==> src/rtl/seq_detector_param_pkg.sv <==
// Shared types and helpers for the parametrised serial pattern detector.
// Holds the FSM state encoding, legal pattern-width bounds and saturating increment.
package seq_detector_param_pkg;

    typedef enum logic {
        FILL = 1'b0,
        RUN  = 1'b1
    } det_state_t;

    localparam int PAT_W_MIN = 2;
    localparam int PAT_W_MAX = 16;

    // Values already at or above the ceiling stay at the ceiling.
    function automatic logic [31:0] sat_inc(input logic [31:0] val, input logic [31:0] max_val);
        return (val >= max_val) ? max_val : val + 32'd1;
    endfunction

endpackage

==> src/rtl/seq_detector_param_sat.sv <==
// CNT_W-bit saturating counter; clr has priority over inc.
// Count updates one edge after inc/clr; holds at 2^CNT_W-1.
module seq_detector_param_sat
    import seq_detector_param_pkg::*;
#(
    parameter int CNT_W = 8
) (
    input  logic             clk,
    input  logic             reset,
    input  logic             clr_i,
    input  logic             inc_i,
    output logic [CNT_W-1:0] cnt_o
);

    localparam logic [31:0] MAX32 = (CNT_W >= 32) ? 32'hFFFF_FFFF
                                                  : ((32'd1 << CNT_W) - 32'd1);

    logic [CNT_W-1:0] cnt_q;
    logic [CNT_W-1:0] cnt_d;

    always_comb begin
        cnt_d = cnt_q;
        if (clr_i) begin
            cnt_d = '0;
        end else if (inc_i) begin
            cnt_d = CNT_W'(sat_inc(32'(cnt_q), MAX32));
        end
    end

    always_ff @(posedge clk) begin
        if (reset) begin
            cnt_q <= '0;
        end else begin
            cnt_q <= cnt_d;
        end
    end

    assign cnt_o = cnt_q;

endmodule

==> src/rtl/seq_detector_param.sv <==
// Serial pattern detector with programmable pattern, overlap mode and match counter.
// Y[0] pulses one edge after the completing valid bit; load wins over x_valid.
module seq_detector_param
    import seq_detector_param_pkg::*;
#(
    parameter int               PAT_W   = 4,
    parameter int               CNT_W   = 8,
    parameter logic [PAT_W-1:0] DEF_PAT = PAT_W'(4'b1011)
) (
    input  logic             clk,
    input  logic             reset,
    input  logic             X,
    input  logic             x_valid,
    input  logic             load,
    input  logic [PAT_W-1:0] pattern,
    input  logic             overlap,
    output logic [1:0]       Y,
    output logic [CNT_W-1:0] match_count
);

    localparam int              FCW  = $clog2(PAT_W + 1);
    localparam logic [FCW-1:0]  FULL = FCW'(PAT_W);

    if (PAT_W < PAT_W_MIN || PAT_W > PAT_W_MAX) begin : g_bad_pat_w
        $error("seq_detector_param: PAT_W out of range");
    end

    det_state_t       state_q, state_d;
    logic [PAT_W-1:0] window_q, window_d;
    logic [PAT_W-1:0] pat_q, pat_d;
    logic [FCW-1:0]   fill_q, fill_d;
    logic             y0_q, y0_d;

    logic [PAT_W-1:0] window_sh;
    logic [FCW-1:0]   fill_nx;
    logic             match;

    // Match is judged on the post-shift window so the completing bit counts.
    assign window_sh = {window_q[PAT_W-2:0], X};
    assign fill_nx   = (fill_q == FULL) ? fill_q : fill_q + FCW'(1);
    assign match     = x_valid && !load && (window_sh == pat_q) && (fill_nx == FULL);

    always_comb begin
        state_d  = state_q;
        window_d = window_q;
        pat_d    = pat_q;
        fill_d   = fill_q;
        y0_d     = 1'b0;
        if (load) begin
            pat_d    = pattern;
            window_d = '0;
            fill_d   = '0;
            state_d  = FILL;
        end else if (x_valid) begin
            window_d = window_sh;
            fill_d   = fill_nx;
            state_d  = (fill_nx == FULL) ? RUN : FILL;
            if (match) begin
                y0_d = 1'b1;
                if (!overlap) begin
                    window_d = '0;
                    fill_d   = '0;
                    state_d  = FILL;
                end
            end
        end
    end

    always_ff @(posedge clk) begin
        if (reset) begin
            state_q  <= FILL;
            window_q <= '0;
            pat_q    <= DEF_PAT;
            fill_q   <= '0;
            y0_q     <= 1'b0;
        end else begin
            state_q  <= state_d;
            window_q <= window_d;
            pat_q    <= pat_d;
            fill_q   <= fill_d;
            y0_q     <= y0_d;
        end
    end

    assign Y = {state_q == RUN, y0_q};

    seq_detector_param_sat #(
        .CNT_W (CNT_W)
    ) u_sat (
        .clk   (clk),
        .reset (reset),
        .clr_i (load),
        .inc_i (match),
        .cnt_o (match_count)
    );

endmodule

==> config.mk <==
export PLATFORM = asap7
export DESIGN_NAME = seq_detector_param
export DESIGN_NICKNAME = d
export VERILOG_FILES = /design/src/rtl/seq_detector_param_pkg.sv /design/src/rtl/seq_detector_param_sat.sv /design/src/rtl/seq_detector_param.sv
export SDC_FILE = /design/constraint.sdc
export NUM_CORES = 1
export LEC_CHECK = 0
export BUFFER_PORTS_ARGS = -buffer_cell BUFx2_ASAP7_75t_R
export CORE_UTILIZATION = 55
export CORNER = TC
export CTS_CLUSTER_DIAMETER = 40
export DETAILED_ROUTE_END_ITERATION = 8
export PLACE_DENSITY = 0.78
export SYNTH_ARGS = -nofsm -noshare
export SYNTH_HDL_FRONTEND = slang
export SYNTH_SLANG_ARGS = --single-unit
==> constraint.sdc <==
# times in ps, capacitances in fF
create_clock -name clk -period 346 [get_ports clk]
set_input_delay 51.9 -clock clk [delete_from_list [all_inputs] [get_ports clk]]
set_output_delay 51.9 -clock clk [all_outputs]
set_load 0.5 [all_outputs]
==> qor.csv, run 1 <==
stage;metric;value;unit
detailed_routing;wl_m4;18;microns
clock_network;numCtsBuffers;3;
floorplanning;die_h;7.13;microns
setup_path;critPathMaxFanout;9;
clock_network;clk_path_buf_depth;2;
min_path;hold_path_end;window_q[0];
placement;io_buffers;19;
timing;drv_slew;0;
global_routing;grt.total_usage;5.77;%
setup_path;slowest_delay;71;ps
final_layout;utilization;68.6;%
floorplanning;rows;18;
setup_path;path_cells;XOR2x1 > OR5x1 > AO211x2 > OR5x1 > OA211x2;
min_path;min_from;X;
clock_network;clk_latency;45;ps
clock_network;cts.htree.levels;1;
global_routing;globalRoutem3Util;11.6;%
detailed_routing;wl_m2;84;microns
setup_path;worst-r2r-cell-count;5;
clock_network;clkTransAtPathRegs;32;ps
detailed_routing;drt_wl_total;220;microns
floorplanning;pin_count;20;
timing;hold_viol;0;
timing;worst_slew_pin_slew;77.9;ps
final_layout;multiInputGateArea;7.61;sq um
yosys;synth_area;14.5;sq um
clock_network;cts_resized;0;
yosys;synth-warning-count;1;
yosys;synth.distinct_cells;25;
final_layout;area_growth;16.8;%
status;status;finished clean;
pwr;power_density;6410;nW/um^2
global_routing;m2_usage;12.0;%
setup_path;cp_data_arrival_time;326;ps
yosys;yosysTopAreaCell;DFFHQNx1;
yosys;ys.flop_type;DFFHQNx1;
global_routing;gr-usage-m4;1.82;%
final_layout;n_fill_cell;143;
timing;skew;4.29;ps
final_layout;layout_common_cells;22 x BUFx2, 20 x DFFHQNx1, 19 x INVx1, 8 x OR3x1;
timing;tns;0;ps
yosys;synthesis.nets;121;
global_routing;grt_busiest_layer;M2;
timing;finalCritPeriodShare;81.8;%
yosys;netlist_top_cells_area;DFFHQNx1 40%, INVx1 5.7%, OAI22x1 5.0%;
timing;setup_ws;63.0;ps
placement;gp_congestion;0.486;
setup_path;crit_top_cell;OR5x1;
setup_path;cp_slowest_cell;DFFHQNx1;
placement;dp_cells;163;
pwr;p_leak;13.7;nW
detailed_routing;wl_per_cell;1.33;microns
yosys;yosysTopAreaCellShare;40.2;%
detailed_routing;drc;0;
detailed_routing;drt_iter0_drc;47;
timing;slew_headroom;75.7;%
yosys;syn_inst;111;
pwr;p_total;0.000109;W
final_layout;diodes;0;
yosys;synth-seq-cells;20;
global_routing;first_global_vias;994;
placement;dp_slack;69.1;ps
yosys;async_flop_share;0;%
timing;rsz0062_at_grt;false;
clock_network;cts_hold_buf;0;
final_layout;fin_nets;142;
detailed_routing;via_count;984;
setup_path;crit_path_start_kind;flop;
global_routing;grt_pass1_wl;381;microns
final_layout;fin_cells;166;
setup_path;worstSetupPathType;flop to flop;
min_path;hold_path.class;input port to flop;
final_layout;final_common_cell;BUFx2;
clock_network;clockRootBuffer;BUFx2;
clock_network;tritoncts;done;
yosys;synth_seq_area_share;40.2;%
placement;dp_hpwl;179;microns
run;drv_cap;0;
floorplanning;dieArea;50.9;sq um
clock_network;clock-sinks;20;
timing;fmax;3530;MHz
floorplanning;start_util;58.7;%
global_routing;grt_max_degree;11;
detailed_routing;avgViaCountPerCell;5.93;
floorplanning;core;24.7;sq um
final_layout;layout-drive-gt1-share;32.3;%
floorplanning;dieWidth;7.13;microns
min_path;holdPathStages;3;
setup_path;rr_startpoint;window_q[1];
detailed_routing;wl_m3;106;microns
timing;post-route-min-period;283;ps
setup_path;required;389;ps
yosys;syn_area_per_cell;0.131;sq um
setup_path;timing.rr.end;u_sat.cnt_o[3];
setup_path;r2r_slack;63;ps
detailed_routing;dr.pass1.iters;3;
clock_network;cts_setup_buffers;0;
timing;setup_violations;0;
pwr;ir_drop;2340;uV
detailed_routing;ant_nets;0;
global_routing;overflow;0;
final_layout;seqCellArea;5.83;sq um
setup_path;cp-end-kind;flop;
[kinds of logic (layout without fill, tap and decap cells)]
kind of cell / count (synthesis) / count (layout) / share of synthesized area, %
buf+inv: 22 / 41 / 7.24
simple gates: 41 / 41 / 26.5
compound gates: 23 / 23 / 20.3
xor+xnor: 5 / 5 / 5.73
flops: 20 / 20 / 40.2
[report_power, final]
part	internal (W)	total, W	leakage (nW)	switching [W]
clock	0.00000909	0.0000283	0.205	0.0000192
combinational	0.00000503	0.00000987	9.12	0.00000483
sequential	0.0000691	0.0000704	4.39	0.00000127
[worst max path at each step]
stage,startpoint,to,slack (ps)
floorplan,window_q[1],u_sat.cnt_o[6],76
global placement,window_q[1],u_sat.cnt_o[3],71
CTS,window_q[1],u_sat.cnt_o[3],64
global route,window_q[1],u_sat.cnt_o[3],59
finish,window_q[1],u_sat.cnt_o[3],63
detailed placement,window_q[1],u_sat.cnt_o[3],69
[through the flow]
stage          cell area [sq um]  hold slack (ps)
6_report                    16.9             24.6
5_1_grt                     16.9             23.9
4_1_cts                     16.9             24.1
3_5_place_dp                16.7             52.9
3_3_place_gp                16.7             52.5
2_1_floorplan               14.5             50.9
[cells in the mapped netlist (2+ instances only)]
library cell and instances:
AND2x2 4, AND3x1 3, AND4x1 3, AO21x1 6, AOI211x1 3, BUFx2 3, DFFHQNx1 20, INVx1 19
NAND2x1 5, NOR2x1 5, OA211x2 6, OAI22x1 5, OR2x2 5, OR3x1 8, OR4x1 2, OR5x1 4
XOR2x2 2
[critical path, delay by kind of cell (launching register included)]
family	cells	cell delay, ps
AO/OA/AOI/OAI	2	74
XOR/XNOR	1	31
flip-flops	1	71
AND/OR/NAND/NOR	2	103
[registers in the layout (all words and copies together), names as in the netlist]
signal       flops
state_q          1
y0_q             1
u_sat.cnt_o      8
fill_q           3
window_q         3
pat_q            4
[final cells by class]
| class | instances | area share, % |
|---|---|---|
| inverter | 19 | 4.91 |
| timing repair buffer | 19 | 8.18 |
| sequential | 20 | 34.5 |
| multi-input combinational | 69 | 45.0 |
| tap | 36 | 6.20 |
| clock buffer | 3 | 1.29 |
[layer usage]
layer | share of wire (%) | vias up
M2 | 38 | 496
M5 | 4.5 | 0
M7 | 0 | -
M3 | 48 | 52
M6 | 0 | 0
M4 | 8.2 | 13
M1 | - | 423
Note: power is estimated with default switching activity, not from simulation.
==> run 2: changes to the inputs <==
CORE_UTILIZATION = 49   (was 55)
PLACE_DENSITY = 0.73   (was 0.78)
clock period = 250 ps   (was 346 ps; I/O delays follow)
==> run 2 against run 1 <==
Against the previous run: the flow now finishes with violations (negative setup slack); sequential power increased by 38%; flip-flop and latch count unchanged; non-clock buffer count increased by 13; design area increased by 9.6%; via count increased by 13%; register-to-register slack got worse by 82 ps.
==> qor.csv, run 2 (synthesized netlist as in run 1, its figures left out) <==
stage;metric;value;unit;change
setup_path;worst-r2r-cell-count;5;;unchanged
floorplanning;start_util;52.3;%;-6.4 points
timing;worst_slew_pin_slew;63.8;ps;-14.1 ps
placement;dp_hpwl;202;microns;+13%
detailed_routing;wl_per_cell;1.45;microns;+9.7%
min_path;holdPathStages;3;;unchanged
clock_network;clk_latency;48;ps;+2 ps
final_layout;finalInstanceArea;18.6;sq um;+9.6%
clock_network;clkTransAtPathRegs;36;ps;+4 ps
final_layout;layout-drive-gt1-share;39.3;%;+7.0 points
detailed_routing;dr.pass1.iters;3;;unchanged
detailed_routing;drt_iter0_drc;14;;-70%
status;violations;negative setup slack;;
floorplanning;dieArea;55.3;sq um;+8.7%
placement;dp_slack;-14.2;ps;-83.3 ps
pwr;p_leak;16.4;nW;+19%
timing;skew;4.45;ps;+0.162 ps
timing;hold_viol;0;;unchanged
timing;slew_headroom;80.1;%;+4.4 points
final_layout;n_fill_cell;164;;+15%
run;drv_cap;0;;unchanged
min_path;hold_path_end;window_q[0];;
detailed_routing;avgViaCountPerCell;6.06;;+2.2%
setup_path;cp-end-kind;flop;;
floorplanning;pin_count;20;;unchanged
timing;fmax;3720;MHz;+5.3%
final_layout;fin_nets;156;;+9.9%
setup_path;r2r_slack;-19;ps;-82 ps
timing;rsz0062_at_grt;true;;
detailed_routing;via_count;1109;;+13%
placement;gp_congestion;0.469;;-3.6%
global_routing;first_global_vias;1126;;+13%
clock_network;cts.htree.levels;1;;unchanged
placement;io_buffers;19;;unchanged
final_layout;area_growth;28.1;%;
final_layout;final_common_cell;BUFx2;;
floorplanning;dieWidth;7.44;microns;+4.3%
final_layout;diodes;0;;unchanged
setup_path;timing.rr.end;u_sat.cnt_o[3];;
setup_path;crit_path_start_kind;flop;;
timing;post-route-min-period;269;ps;-14.3 ps
detailed_routing;drt_wl_total;266;microns;+21%
status;status;complete, but fails checks;;
placement;dpl_cell_area;17.7;sq um;+6.1%
setup_path;required;296;ps;-93 ps
global_routing;overflow;0;;unchanged
timing;finalCritPeriodShare;107;%;+26 points
clock_network;cts_hold_buf;0;;unchanged
global_routing;grt_pass1_wl;433;microns;+14%
clock_network;clk_path_buf_depth;2;;unchanged
timing;hold_slack;7.11;ps;-17.5 ps
pwr;ir_drop;5920;uV;+150%
min_path;hold_path.class;input port to flop;;
setup_path;rr_startpoint;pat_q[1];;
min_path;min_from;X;;
clock_network;clock-sinks;20;;unchanged
final_layout;layout_common_cells;22 x BUFx2, 20 x DFFHQNx1, 19 x INVx1, 11 x BUFx3, 8 x OR3x1;;
timing;setup_violations;13;;+13
detailed_routing;drc;0;;unchanged
global_routing;grt.total_usage;5.85;%;+0.078 points
clock_network;clockRootBuffer;BUFx2;;
setup_path;worstSetupPathType;flop to flop;;
floorplanning;die_h;7.44;microns;+4.3%
pwr;power_density;8820;nW/um^2;+38%
floorplanning;core;27.7;sq um;+12%
pwr;p_total;0.000164;W;+51%
global_routing;grt_max_degree;12;;+1
final_layout;fin_cells;183;;+10%
placement;dp_cells;176;;+8.0%
clock_network;tritoncts;done;;
clock_network;numCtsBuffers;3;;unchanged
setup_path;critPathMaxFanout;5;;-4
floorplanning;rows;19;;+1
final_layout;largest_register_ff_count;8;;unchanged
timing;setup_ws;-18.7;ps;-81.7 ps
timing;drv_slew;0;;unchanged
setup_path;cp_data_arrival_time;315;ps;-11 ps
detailed_routing;ant_nets;0;;unchanged
run 2: worst max-delay path by stage:
stage,startpoint,end,slack (ps),cells after the start
finish,pat_q[1],u_sat.cnt_o[3],-19,5
global placement,pat_q[1],u_sat.cnt_o[3],-9,5
global route,pat_q[1],u_sat.cnt_o[3],-22,6
floorplan,window_q[0],u_sat.cnt_o[6],-17,5
detailed placement,pat_q[1],u_sat.cnt_o[6],-14,5
CTS,pat_q[1],u_sat.cnt_o[3],-17,5
run 2: stage by stage:
step	util [%]	TNS, ps
3_5_place_dp	64.0	-108
4_1_cts	65.5	-133
3_3_place_gp	64.0	-50.3
5_1_grt	67.0	-191
6_report	67.0	-138
2_1_floorplan	-	-58.6
run 2: worst max-delay path, stage by stage, from the launching register on:
cell and delay [ps]:
DFFHQNx1 64, XOR2x2 30, OR5x1 58, AO211x2 35
OR5x1 45, OA211x2 36
run 2: cell type report:
cell class,count,area [sq um],area share [%]
inverter,19,0.831,4.48
multi-input combinational,70,7.84,42.3
timing repair buffer,32,2.61,14.1
tap,38,1.11,5.97
clock buffer,4,0.335,1.81
sequential,20,5.83,31.4
run 2: timing repair:
| item | 4_1_cts | 5_1_grt |
|---|---|---|
| cloned | 0 | 1 |
| resized for setup | 0 | 1 |
| setup endpoints to repair | 13 | 14 |
| pin swaps | 2 | 7 |
| setup buffers | 1 | 1 |
run 2: where the power goes:
part / internal (W) / leakage (nW) / switching [W]
sequential: 0.0000955 / 4.39 / 0.00000140
combinational: 0.00000929 / 11.7 / 0.00000797
clock: 0.0000197 / 0.341 / 0.0000298
total: 0.000125 / 16.4 / 0.0000392
run 2: routing by layer:
metal	wire (microns)	part of all wire, %	vias to the layer above	GRT usage (%)
M7	0	0	-	0
M6	0	0	0	0
M4	17	6.4	15	1.96
M1	-	-	454	-
M5	12	4.5	0	2.96
M2	96	36	582	10.8
M3	139	52	58	12.7
==> run 3: changes to the inputs <==
CAP_MARGIN = 10   (was default)
CTS_BUF_LIST = BUFx8_ASAP7_75t_R BUFx16f_ASAP7_75t_R   (was default)
==> run 3 against run 2 <==
Against the previous run: the flow still finishes with violations (negative setup slack); power up 22%; clock power up 72%; routed wire length down 5.6%; via count down 4.1%; cell count down 1.1%; non-clock buffer count down 1; design area down 0.24%; critical path depth unchanged; first-iteration DRC count down 14%; largest cell class unchanged; highest routed layer unchanged.
==> qor.csv, run 3 (synthesized netlist as in run 1, its figures left out) <==
stage;metric;value;unit;change
status;status;complete, but fails checks;;
status;violations;negative setup slack;;
pwr;clockPowerShare;42.4;%;+12 points
detailed_routing;drc;0;;unchanged
final_layout;n_fill_cell;158;;-3.7%
pwr;seqPwrFrac;49.1;%;-10 points
placement;gp_congestion;0.469;;unchanged
run;drv_cap;0;;unchanged
clock_network;cts_resized;0;;unchanged
detailed_routing;avgViaCountPerCell;5.87;;-3.1%
pwr;p_total;0.000200;W;+22%
clock_network;clock-sinks;20;;unchanged
timing;worst_slew_pin_slew;74.5;ps;+10.7 ps
detailed_routing;drt_iter0_drc;12;;-2
clock_network;clkTransAtPathRegs;16;ps;-20 ps
pwr;power_density;10800;nW/um^2;+23%
detailed_routing;via_count;1063;;-4.1%
min_path;holdPathStages;3;;unchanged
pwr;swShare;19.9;%;-4.0 points
pwr;p_leak;16.4;nW;about the same
timing;tns;-102;ps;+35.9 ps
final_layout;layout_common_cells;20 x DFFHQNx1, 19 x INVx1, 19 x BUFx2, 12 x BUFx3, 8 x OR3x1;;
setup_path;crit_top_cell;OR5x1;;
clock_network;numCtsBuffers;3;;unchanged
clock_network;tritoncts;done;;
timing;slew_headroom;76.7;%;-3.3 points
timing;finalCritPeriodShare;106;%;-1.3 points
timing;post-route-min-period;265;ps;-3.33 ps
floorplanning;pin_count;20;;unchanged
clock_network;cts.htree.levels;1;;unchanged
pwr;ir_drop;6920;uV;+17%
timing;skew;2.26;ps;-2.19 ps
placement;dp_hpwl;202;microns;unchanged
floorplanning;die_h;7.44;microns;unchanged
pwr;p_sw;0.0000398;W;+1.8%
timing;setup_violations;12;;-1
global_routing;first_global_vias;1127;;+0.089%
setup_path;cp-end-kind;flop;;
clock_network;clk_latency;45;ps;-2 ps
detailed_routing;drt_wl_total;251;microns;-5.6%
floorplanning;rows;19;;unchanged
timing;fmax;3770;MHz;+1.3%
floorplanning;core;27.7;sq um;unchanged
final_layout;area_growth;27.8;%;
detailed_routing;dr.pass1.iters;2;;-1
timing;hold_slack;15.2;ps;+8.10 ps
global_routing;grt_max_degree;12;;unchanged
min_path;hold_path.class;input port to flop;;
setup_path;required;292;ps;-4 ps
final_layout;final_common_cell;DFFHQNx1;;
floorplanning;dieArea;55.3;sq um;unchanged
clock_network;clk_path_buf_depth;2;;unchanged
setup_path;worstSetupPathType;flop to flop;;
final_layout;largest_register_ff_count;8;;unchanged
global_routing;grt.total_usage;5.89;%;+0.038 points
placement;io_buffers;19;;unchanged
final_layout;layout-drive-gt1-share;38.5;%;-0.85 points
detailed_routing;wl_per_cell;1.39;microns;-4.6%
pwr;p_comb_share;8.6;%;-2.0 points
detailed_routing;ant_nets;0;;unchanged
floorplanning;start_util;52.3;%;unchanged
clock_network;clockRootBuffer;BUFx8;;
global_routing;grt_pass1_wl;436;microns;+0.69%
timing;setup_ws;-15.3;ps;+3.33 ps
global_routing;overflow;0;;unchanged
setup_path;slowest_delay;55;ps;-8 ps
setup_path;r2r_slack;-15;ps;+3 ps
timing;drv_slew;0;;unchanged
setup_path;cp_data_arrival_time;307;ps;-8 ps
timing;rsz0062_at_grt;true;;
setup_path;worst-r2r-cell-count;5;;unchanged
setup_path;path_cells;XOR2x2 > OR5x1 > AO211x2 > OR5x1 > OA211x2;;
setup_path;critPathMaxFanout;9;;+4
pwr;p_int;0.000160;W;+29%
setup_path;cp_slowest_cell;DFFHQNx1;;
final_layout;fin_nets;154;;-1.3%
floorplanning;dieWidth;7.44;microns;unchanged
timing;hold_viol;0;;unchanged
placement;dp_slack;-14.2;ps;unchanged
final_layout;diodes;0;;unchanged
final_layout;utilization;66.8;%;-0.16 points
setup_path;crit_path_start_kind;flop;;
[run 3: changes by cell type in the layout (fill, tap and decap cells not counted), sizes merged]
cell   previous run  this run
AO211             2         1
BUF              36        35
[run 3: power by group through the flow]
stage	combinational (W)	clock [W]	sequential, W
final	0.0000171	0.0000849	0.0000982
after global routing	0.0000178	0.0000890	0.0000981
after CTS	0.0000171	0.0000858	0.0000982
after detailed placement	0.0000170	0	0.000101
after global placement	0.0000168	0	0.000101
after floorplan	0.00000938	0	0.000101
[run 3: final timing paths]
path / to / startpoint
min: window_q[0] / X
max: u_sat.cnt_o[6] / pat_q[1]
min reg2reg: state_q / state_q
max reg2reg: u_sat.cnt_o[6] / pat_q[1]
[run 3: what timing repair did]
action                                  in CTS  in global routing
pin swaps                                    1                  1
setup buffers                                1                  0
hold buffers                                 0                  0
endpoints found under the setup margin      10                 13
[run 3: worst max-delay path: cells and delay by family, from the launching register on]
kind | cells | cell delay [ps]
AND/OR/NAND/NOR | 2 | 100
AO/OA/AOI/OAI | 2 | 74
flip-flops | 1 | 55
XOR/XNOR | 1 | 31
[run 3: routing by layer]
| layer | GRT usage, % | part of all wire (%) | vias to the layer above | routed length, microns |
|---|---|---|---|---|
| M1 | - | - | 447 | - |
| M2 | 11.0 | 37 | 554 | 94 |
| M3 | 12.8 | 51 | 45 | 128 |
| M4 | 1.81 | 6.0 | 17 | 15 |
| M5 | 2.96 | 5.2 | 0 | 13 |
| M6 | 0 | 0 | 0 | 0 |
| M7 | 0 | 0 | - | 0 |
[run 3: per-stage QoR]
step / area [sq um] / cells
global placement: 17.7 / 176
finish: 18.5 / 181
CTS: 18.5 / 181
detailed placement: 17.7 / 176
global route: 18.5 / 181
floorplan: 14.5 / 111
[run 3: cell type report]
class	instances	area [sq um]	share of cell area, %
clock buffer	4	0.700	3.78
inverter	19	0.831	4.49
multi-input combinational	69	7.61	41.1
sequential	20	5.83	31.5
tap	38	1.11	5.98
timing repair buffer	31	2.43	13.1
